`src/rtl/seq_comp.sv`:
```
// seq_comp: constant-time multi-cycle masked equality comparator for the verify path
module seq_comp #(
  parameter int DATA_W  = 256,
  parameter int SIG_W   = 160,
  parameter int CHUNK_W = 32
) (
  input  logic              clk,
  input  logic              rst,
  input  logic              start,
  input  logic              mode,
  input  logic [DATA_W-1:0] op_a,
  input  logic [DATA_W-1:0] op_b,
  output logic              busy,
  output logic              done,
  output logic              equal
);
  localparam int N  = DATA_W / CHUNK_W;
  localparam int IW = N > 1 ? $clog2(N) : 1;
  localparam logic [DATA_W-1:0] SIG_MASK = {DATA_W{1'b1}} >> (DATA_W - SIG_W);
  typedef enum logic [1:0] {IDLE, RUN, DONE} state_t;
  state_t            state;
  logic [DATA_W-1:0] a_q, b_q, mask;
  logic              mode_q;
  logic [IW-1:0]     idx;
  logic [CHUNK_W-1:0] acc, diff;
  // masked difference of the chunk selected by idx; mask depends only on latched mode
  always_comb begin
    mask = mode_q ? '1 : SIG_MASK;
    diff = (a_q[idx*CHUNK_W +: CHUNK_W] ^ b_q[idx*CHUNK_W +: CHUNK_W]) & mask[idx*CHUNK_W +: CHUNK_W];
  end
  // fixed-length compare sequence with zeroize on completion
  always_ff @(posedge clk or posedge rst) begin
    if (rst) begin
      state  <= IDLE;
      busy   <= 1'b0;
      done   <= 1'b0;
      equal  <= 1'b0;
      a_q    <= '0;
      b_q    <= '0;
      mode_q <= 1'b0;
      idx    <= '0;
      acc    <= '0;
    end else begin
      case (state)
        IDLE: begin
          if (start) begin
            a_q    <= op_a;
            b_q    <= op_b;
            mode_q <= mode;
            idx    <= '0;
            acc    <= '0;
            equal  <= 1'b0;
            busy   <= 1'b1;
            state  <= RUN;
          end
        end
        RUN: begin
          acc <= acc | diff;
          idx <= idx + 1'b1;
          if (idx == IW'(N - 1)) begin
            equal <= ~|(acc | diff);
            done  <= 1'b1;
            state <= DONE;
          end
        end
        default: begin
          done   <= 1'b0;
          busy   <= 1'b0;
          a_q    <= '0;
          b_q    <= '0;
          mode_q <= 1'b0;
          acc    <= '0;
          idx    <= '0;
          state  <= IDLE;
        end
      endcase
    end
  end
endmodule

```
`config.mk`:
```
export PLATFORM = ihp-sg13g2
export DESIGN_NAME = seq_comp
export DESIGN_NICKNAME = d
export VERILOG_FILES = /design/src/rtl/seq_comp.sv
export SDC_FILE = /design/constraint.sdc
export NUM_CORES = 1
export LEC_CHECK = 0
export ABC_AREA = 0
export BUFFER_PORTS_ARGS = -buffer_cell sg13g2_buf_2
export CAP_MARGIN = 0
export CORE_ASPECT_RATIO = 1.5
export CORE_MARGIN = 22
export CORE_UTILIZATION = 45
export CTS_CLUSTER_SIZE = 6
export DETAILED_ROUTE_END_ITERATION = 6
export GPL_TIMING_DRIVEN = 0
export PLACE_DENSITY = 0.81
export SYNTH_ARGS = -nofsm -noshare
export SYNTH_HDL_FRONTEND = slang
export SYNTH_SLANG_ARGS = --single-unit
```
`constraint.sdc`:
```
create_clock -name clk -period 10.65 [get_ports clk]
set_input_delay 0.5325 -clock clk [delete_from_list [all_inputs] [get_ports clk]]
set_output_delay 0.5325 -clock clk [all_outputs]
set_load 0.01 [all_outputs]
```
==> run metrics, run 1 <==
status=complete, but fails checks; failing checks=fanout limit; Ys Warns=1; antenna viol nets, final=0; Die W=~300 µm; share of the synthesized area in the top cell type=between 50 and 60%; Yosys top cell by area=dfrbpq_1; RR Startpoint=idx[0]; Sw Share=roughly 29%; most frequent cell after synthesis=dfrbpq_1; dpl cell area=0.05207 mm²; crit start category=flip-flop; Post CTS Setup Buffer Count=0; Avg WL per Cell=between 50 and 60 µm; total CTS buffers=110; Logic pwr share=29.6%; row cnt=slightly above 100; vias in the first global route=roughly 22,000; Crit Path Max Fanout=8; max cap viols=0; Clock Tree Root=buf_16; grt ovf=0; Commonest cells post-synth=dfrbpq_1 (553), a22oi_1 (548), inv_1 (518), buf_2 (121), xor2_1 (112); leakage power=3.157 µW; core area=about 0.1 mm²; min Tclk post-route=between 3 and 4 ns; clk_skew=between 0.02 and 0.025 ns; critical path type=flip-flop to flip-flop; Synth Flop Type=dfrbpq_1; PwrDens=around 170 mW/mm²; Worst Hold Class=flip-flop to flip-flop; Final Cycle Share=30.20%; Post-Route Utilization=between 50% and 60%; first-pass GRT wire length=roughly 220,000 µm; Clock transition at path regs=0.02 ns; Peak Freq=slightly above 300 MHz; hold_buf cts=0; unrepaired setup endpoints after global routing=false; Clock Power Share=about a quarter; DRC errors left=0; FF-to-FF setup slack=7.43 ns; H-Tree Depth=4; placed wire-length estimate=132,700 µm; TritonCTS clock tree=done; Max rail drop VDD=~5.9 mV; Syn Area/Cell=around 20 µm²; Cell variety after synth=38; P&R area growth vs syn=25.57%; Synth area leaders=dfrbpq_1 (59%), a22oi_1 (13%), inv_1 (6.2%); Layout Nets=3,701; Int Pwr=6847 µW; Placer Congestion=0.5922; Initial Utilization=45.51%; ant diodes=0; Worst Path Arrival=between 3 and 4 ns; Die Area=between 0.1 and 0.15 mm²; Iteration-0 DRC Markers=2,278; Mapped Cells=about 2,300; number of fill cells=approximately 5,000; Setup crit end kind=flip-flop; Well Taps=0; Yosys reg bits=roughly 550; post-synthesis sequential area ratio=59.48%; CTS sink count=approximately 550; R2R Path End=equal; crit path from=idx[0]; Vias/cell=7.220; net load switching power=2779 µW; Slew @ Worst Pin=~0.68 ns; reg2reg path depth=13; Hold Slack=around 0.29 ns; max_slew headroom=73.00%; First-pass DRT Iterations=5; Syn Nets=2,822; detailed-route via count=~23,000; PortBufs=between 500 and 600; Seq pwr share=about 47%; gr usage total=between 10% and 20%; largest net degree at the start of global routing=17; Final Max Tran Viols=0; cts repair resizes=0; initial antenna violation count=1; final-report hold violation count=0; final setup violation count=0; clk buf depth=3; final wirelength=between 150,000 and 200,000 µm; fin area=~0.057 mm²; crit path to=equal; fraction of layout cells with a size suffix above 1=about a quarter; I/O pin count=519; Die Y=433.7 µm; CP required=~11 ns; Mapped Area=0.04556 mm²; max-fanout violation count=1; Worst-Skew Late Latency=0.35 ns
registers in the layout, indices dropped and copies added (netlist names):
| name | count |
|---|---|
| state | 2 |
| mode_q | 1 |
| busy | 1 |
| a_q | 256 |
| idx | 3 |
| done | 1 |
| b_q | 256 |
| acc | 32 |
| equal | 1 |
cells in the final DEF, fill, tap and decap left out, drive strengths merged, types with 7 or more instances in the layout:
master	count
a21oi	50
a221oi	15
a22oi	548
and2	7
buf	1050
dfrbpq	553
inv	523
mux2	32
mux4	53
nand2	21
nand3	11
nor2	65
nor2b	7
nor3	12
o21ai	23
xnor2	73
xor2	112
metal layers:
layer | up-vias | routed length [µm] | track usage (%)
Metal4 | 36 | 16680 | 3.004
Metal1 | 10215 | - | -
Metal2 | 11303 | 74310 | 36.76
Metal3 | 1462 | 71830 | 24.45
Metal5 | - | 849 | 0.2457
worst max-delay path: stages, from the launching register on:
cell and delay (ns):
dfrbpq_1 0.23, buf_16 0.10, buf_1 0.26, buf_8 0.17, buf_1 0.52, buf_4 0.27, buf_1 0.38, buf_2 0.22
buf_1 0.25, o21ai_1 0.15, a21oi_1 0.14, nand3_1 0.15, nor3_1 0.13, a21o_1 0.12
per-stage QoR:
| step | total power, µW | TNS [ns] | cells | worst slack, ns |
|---|---|---|---|---|
| after floorplan | 6209 | 0 | 2306 | 0.6280 |
| after global placement | 7173 | -1492.51 | 2824 | -2.886 |
| after detailed placement | 7271 | 0 | 3073 | 7.523 |
| after CTS | 9537 | 0 | 3188 | 7.503 |
| after global routing | 9913 | 0 | 3188 | 7.355 |
| final | 9629 | 0 | 3188 | 7.434 |
power groups by stage:
stage	Sequential (µW)	Combinational (µW)	Clock, µW
after global placement	4650	2520	0
after CTS	4510	2790	2240
final	4520	2850	2260
after global routing	4570	3030	2310
after detailed placement	4520	2750	0
after floorplan	4490	1720	0
worst min path at each step:
| stage | from | end | slack, ns | cells past startpoint |
|---|---|---|---|---|
| 2_1_floorplan | acc[26] | acc[26] | 0.26 | 2 |
| 3_3_place_gp | acc[17] | acc[17] | 0.27 | 2 |
| 3_5_place_dp | acc[26] | acc[26] | 0.28 | 2 |
| 4_1_cts | acc[26] | acc[26] | 0.28 | 2 |
| 5_1_grt | op_a[50] | a_q[50] | 0.24 | 3 |
| 6_report | acc[2] | acc[2] | 0.29 | 2 |
cell type report:
type                            count  area (µm²)  share of cell area, %
Clock inverter                      2       16.33                0.02854
Clock buffer                      113        5126                  8.959
Sequential cell                   553       27090                  47.35
Inverter                          521        2849                  4.979
Multi-Input combinational cell   1062       13530                  23.65
Buffer                            170        2096                  3.663
Timing Repair Buffer              767        6506                  11.37
kinds of logic (layout without fill, tap and decap cells):
group,count (synthesis),count (layout),share of synthesized area [%]
flops,553,553,59.48
mux,85,85,5.709
xor+xnor,185,185,5.896
buf+inv,691,1573,10.86
compound gates,641,641,15.14
simple gates,151,151,2.916
No activity file was read; power rests on OpenSTA's default activity.
==> run 2, diff against run 1 <==
--- a/config.mk
+++ b/config.mk
@@ -14,7 +14,7 @@
 export CTS_CLUSTER_SIZE = 6
 export DETAILED_ROUTE_END_ITERATION = 6
 export GPL_TIMING_DRIVEN = 0
-export PLACE_DENSITY = 0.81
+export PLACE_DENSITY = 0.78
 export SYNTH_ARGS = -nofsm -noshare
 export SYNTH_HDL_FRONTEND = slang
 export SYNTH_SLANG_ARGS = --single-unit
==> constraint.sdc (replaced) <==
create_clock -name clk -period 3.1 [get_ports clk]
set_input_delay 0.155 -clock clk [delete_from_list [all_inputs] [get_ports clk]]
set_output_delay 0.155 -clock clk [all_outputs]
set_load 0.01 [all_outputs]
==> run 2 against run 1 <==
Net effect:
- the flow still finishes with violations (fanout limit)
- final cell count is 16% higher
- clock skew shrank 0.0017 ns
- first-iteration DRC count rose by 52%
- largest power group unchanged
- critical endpoint unchanged
- critical path type unchanged
- setup slack worse by 7.3 ns
- worst hold slack worse by 0.24 ns
==> run metrics, run 2 (synthesized netlist as in run 1, its figures left out) <==
status=complete, but fails checks; failing checks=fanout limit; largest net degree at the start of global routing=17; final setup violation count=0; Post CTS Setup Buffer Count=0; PortBufs=518; Die Y=between 400 and 500 µm; final-report hold violation count=0; max_slew headroom=about three quarters; CP required=around 3.3 ns; Die Area=~0.13 mm²; Peak Freq=approximately 330 MHz; Layout Nets=between 4,000 and 5,000; number of fill cells=just over 4,000; Worst Hold Class=input pin to flip-flop; Crit Path Max Fanout=8; max cap viols=0; Setup crit end kind=flip-flop; Slew @ Worst Pin=between 0.5 and 0.6 ns; final wirelength=slightly below 200,000 µm; crit start category=flip-flop; Die W=303.8 µm; commonest non-fill, non-tap cell in the layout=buf_2; crit path from=idx[2]; leakage power=slightly below 3 µW; antenna viol nets, final=0; min Tclk post-route=~3.0 ns; P&R area growth vs syn=43.71%; placed wire-length estimate=132,000 µm; first-pass GRT wire length=about 260,000 µm; Hold Slack=0.04646 ns; total CTS buffers=110; Well Taps=0; gr usage total=between 10% and 20%; Placer Congestion=~0.6; Max rail drop VDD=between 8 and 9 mV; clk_skew=0.01860 ns; critical path type=flip-flop to flip-flop; top flop regs=a_q (256), b_q (256), acc (32); Clock transition at path regs=about 0.020 ns; vias in the first global route=around 26,000; H-Tree Depth=4; CTS sink count=approximately 550; Final Cycle Share=roughly 97%; First-pass DRT Iterations=6; clk buf depth=3; RR Startpoint=idx[2]; Iteration-0 DRC Markers=roughly 3,500; I/O pin count=519; ant diodes=0; most frequent cells in the layout=buf_2 (642), dfrbpq_1 (553), a22oi_1 (548); DRC errors left=0; Post-Route Utilization=roughly 65%; initial antenna violation count=0; grt ovf=0; row cnt=between 100 and 150; max-fanout violation count=1; Vias/cell=roughly 7.4; Worst Path Arrival=around 3.2 ns; Final Max Tran Viols=0; Worst-Skew Late Latency=roughly 0.35 ns; detailed-route via count=between 20,000 and 30,000; Initial Utilization=approximately 46%; Avg WL per Cell=roughly 52 µm; TritonCTS clock tree=done; hold_sp=op_b[200]; unrepaired setup endpoints after global routing=false; fraction of layout cells with a size suffix above 1=21.80%; core area=0.1001 mm²; Clock Tree Root=buf_16; PwrDens=521.4 mW/mm²
run 2: cell count changes in the layout (fill, tap and decap cells not counted):
cell,previous run,this run
buf_2,639,642
inv_4,3,4
dlygate4sd3_1,0,506
inv_1,519,518
buf_1,264,260
run 2: layout make-up:
type	count	area, µm²	area share, %
Inverter	521	2854	4.359
Clock buffer	113	5126	7.828
Timing Repair Buffer	1272	14770	22.55
Sequential cell	553	27090	41.37
Multi-Input combinational cell	1062	13530	20.66
Clock inverter	2	16.33	0.02494
Buffer	170	2096	3.201
run 2: layer usage:
metal | routed length (µm) | vias to the layer above | part of all wire [%] | track usage [%]
Metal4 | 29350 | 91 | 15 | 5.330
Metal3 | 77370 | 2740 | 40 | 26.28
Metal5 | 564 | - | 0.29 | 0
Metal1 | - | 11216 | - | -
Metal2 | 85570 | 13377 | 44 | 45.05
run 2: timing repair:
item                                    CTS  global route
hold buffers                            505             1
endpoints found under the setup margin    0             1
endpoints found under the hold margin   505             1
gates resized for setup                   0             3
run 2: report_power, final:
group	total [µW]	switching [µW]	internal, µW
registers	15700	1620	14100
clock network	7900	2620	5290
logic	10500	6050	4460
total	34100	10300	23900
run 2: through the flow:
step | setup slack [ns] | cell area [µm²] | power, µW | TNS, ns | cells
2_1_floorplan | 0.3693 | 45570 | 21010 | 0 | 2306
3_3_place_gp | -1.031 | 50270 | 24250 | -382.27 | 2824
3_5_place_dp | 0.03774 | 52070 | 24950 | 0 | 3072
4_1_cts | 0.03269 | 65460 | 33070 | 0 | 3692
5_1_grt | 0.01852 | 65480 | 35010 | 0 | 3693
6_report | 0.08617 | 65480 | 34140 | 0 | 3693
run 2: worst paths after layout:
path                            end  slack [ns]  depth (start not counted)
max in group asynchronous  b_q[135]        1.42                          8
hold / removal             b_q[200]        0.05                          3
setup / recovery              equal        0.09                         13
setup reg to reg              equal        0.09                         13
hold reg to reg             acc[12]        0.28                          2
min in group asynchronous  b_q[176]        0.64                          4
run 2: critical path, stage by stage (launching register included):
cell      delay (ns)
dfrbpq_1        0.21
buf_16          0.10
buf_16          0.07
buf_1           0.32
buf_16          0.18
buf_1           0.37
buf_8           0.20
buf_1           0.35
mux4_1          0.23
xnor2_1         0.26
a221oi_1        0.20
nand2b_1        0.15
nor4_2          0.14
a21o_1          0.13
==> run 3, diff against run 2 <==
--- a/config.mk
+++ b/config.mk
@@ -11,7 +11,8 @@
 export CORE_ASPECT_RATIO = 1.5
 export CORE_MARGIN = 22
 export CORE_UTILIZATION = 45
-export CTS_CLUSTER_SIZE = 6
+export CTS_BUF_LIST = sg13g2_buf_4 sg13g2_buf_8
+export CTS_CLUSTER_SIZE = 7
 export DETAILED_ROUTE_END_ITERATION = 6
 export GPL_TIMING_DRIVEN = 0
 export PLACE_DENSITY = 0.78
==> run 3 against run 2 <==
Net effect:
- the run still ends with fanout limit unresolved
- sequential cell count unchanged
- combinational power about the same
- final cell count down 0.22%
- clock power down 45%
- non-clock buffer count up 8
- worst hold slack better by 0.24 ns
- via count down 2.1%
- critical endpoint unchanged
==> run metrics, run 3 (synthesized netlist as in run 1, its figures left out) <==
status=complete, but fails checks; Worst-Skew Late Latency=about 0.38 ns; unrepaired setup endpoints after global routing=false; Layout Cells excl Fill=~3,700; Well Taps=0; Post CTS Setup Buffer Count=0; Post-Route Utilization=a little over three fifths; WHS Path Cells=2; Placer Congestion=0.5936; critical path type=flip-flop to flip-flop; total CTS buffers=between 90 and 100; largest net degree at the start of global routing=17; core area=0.1001 mm²; final setup violation count=0; Die Area=approximately 0.13 mm²; I/O pin count=about 520; CTS sink count=between 500 and 600; Final Cycle Share=a little over nine tenths; Avg WL per Cell=just over 50 µm; most frequent cells in the layout=buf_2 (641), dfrbpq_1 (553), a22oi_1 (548); grt ovf=0; final-report hold violation count=0; Final Max Tran Viols=0; max cap viols=0; max_slew headroom=~75%; Layout Nets=about 4,200; crit start category=flip-flop; Iteration-0 DRC Markers=~3,300; DRC errors left=0; Worst Path Arrival=between 3 and 4 ns; Slew @ Worst Pin=around 0.64 ns; leakage power=slightly below 3 µW; First-pass DRT Iterations=5; detailed-route via count=roughly 27,000; PwrDens=about 490 mW/mm²; P&R area growth vs syn=37.75%; clk_skew=~0.015 ns; TritonCTS clock tree=done; final wirelength=about 190,000 µm; row cnt=a little over 100; antenna viol nets, final=0; Initial Utilization=between 40% and 50%; clk buf depth=3; Setup crit end kind=flip-flop; placed wire-length estimate=around 130,000 µm; reg2reg path depth=13; Hold Slack=~0.28 ns; Vias/cell=7.289; Die Y=between 400 and 500 µm; first-pass GRT wire length=around 250,000 µm; CP required=3.35 ns; max-fanout violation count=1; min Tclk post-route=approximately 2.9 ns; Max rail drop VDD=10.14 mV; Die W=303.8 µm; Worst Hold Class=flip-flop to flip-flop; failing checks=fanout limit; Multi-input gate area=between 0.01 and 0.015 mm²; number of fill cells=4,433; placed cells=just over 3,000; vias in the first global route=approximately 25,000; H-Tree Depth=4; Peak Freq=between 300 and 400 MHz; Clock Tree Root=buf_8; PortBufs=just over 500; storage element area=between 0.02 and 0.03 mm²; Crit Path Max Fanout=8; commonest non-fill, non-tap cell in the layout=buf_2; Clock transition at path regs=~0.03 ns; fraction of layout cells with a size suffix above 1=a little over a fifth; top flop regs=a_q (256), b_q (256), acc (32); Pwr Total=~30,000 µW; gr usage total=18.19%; initial antenna violation count=1
[run 3: final timing paths]
kind,end,startpoint,slack (ns)
worst min-delay path,acc[12],acc[12],0.28
max in group asynchronous,b_q[201],rst,1.41
worst max register to register,equal,idx[2],0.15
worst min register to register,acc[12],acc[12],0.28
worst max-delay path,equal,idx[2],0.15
min in group asynchronous,b_q[176],rst,0.61
[run 3: per-stage QoR]
step | setup TNS [ns] | cell area, µm² | worst slack [ns]
global route | 0 | 62760 | 0.04395
finish | 0 | 62760 | 0.1548
CTS | 0 | 62750 | 0.01870
detailed placement | 0 | 52070 | 0.03774
floorplan | 0 | 45570 | 0.3693
global placement | -382.27 | 50270 | -1.031
[run 3: critical path, stage by stage (launching register included)]
cell	delay, ns
dfrbpq_1	0.22
buf_16	0.10
buf_16	0.07
buf_1	0.32
buf_8	0.19
buf_1	0.41
buf_8	0.20
buf_1	0.30
mux2_1	0.30
xor2_1	0.18
a21oi_1	0.15
nand3_1	0.13
nor3_1	0.13
a21o_1	0.13
[run 3: timing repair]
action,in CTS,in global routing
hold endpoints to repair,514,0
resized for setup,0,2
endpoints found under the setup margin,0,1
hold buffers,514,0
[run 3: layout make-up]
class	instances	share of cell area (%)
multi-input cells	1062	21.55
repair buffers	1280	23.73
clock buffers	97	3.645
plain buffers	170	3.339
inverters	521	4.547
diodes	2	0.01735
flip-flops and latches	553	43.16
[run 3: per-layer routing]
layer   vias to the layer above  wire (µm)  track usage, %  part of all wire, %
Metal1                    11185          -               -                    -
Metal5                        -        614         0.08536                 0.32
Metal4                       56      26390           4.743                   14
Metal3                     2405      76550           25.92                   40
Metal2                    13213      85730           44.46                   45
[run 3: report_power, final]
part | internal [µW] | switching [µW] | total [µW]
Clock | 2300 | 2040 | 4340
Combinational | 4470 | 5980 | 10500
Sequential | 14100 | 1580 | 15700
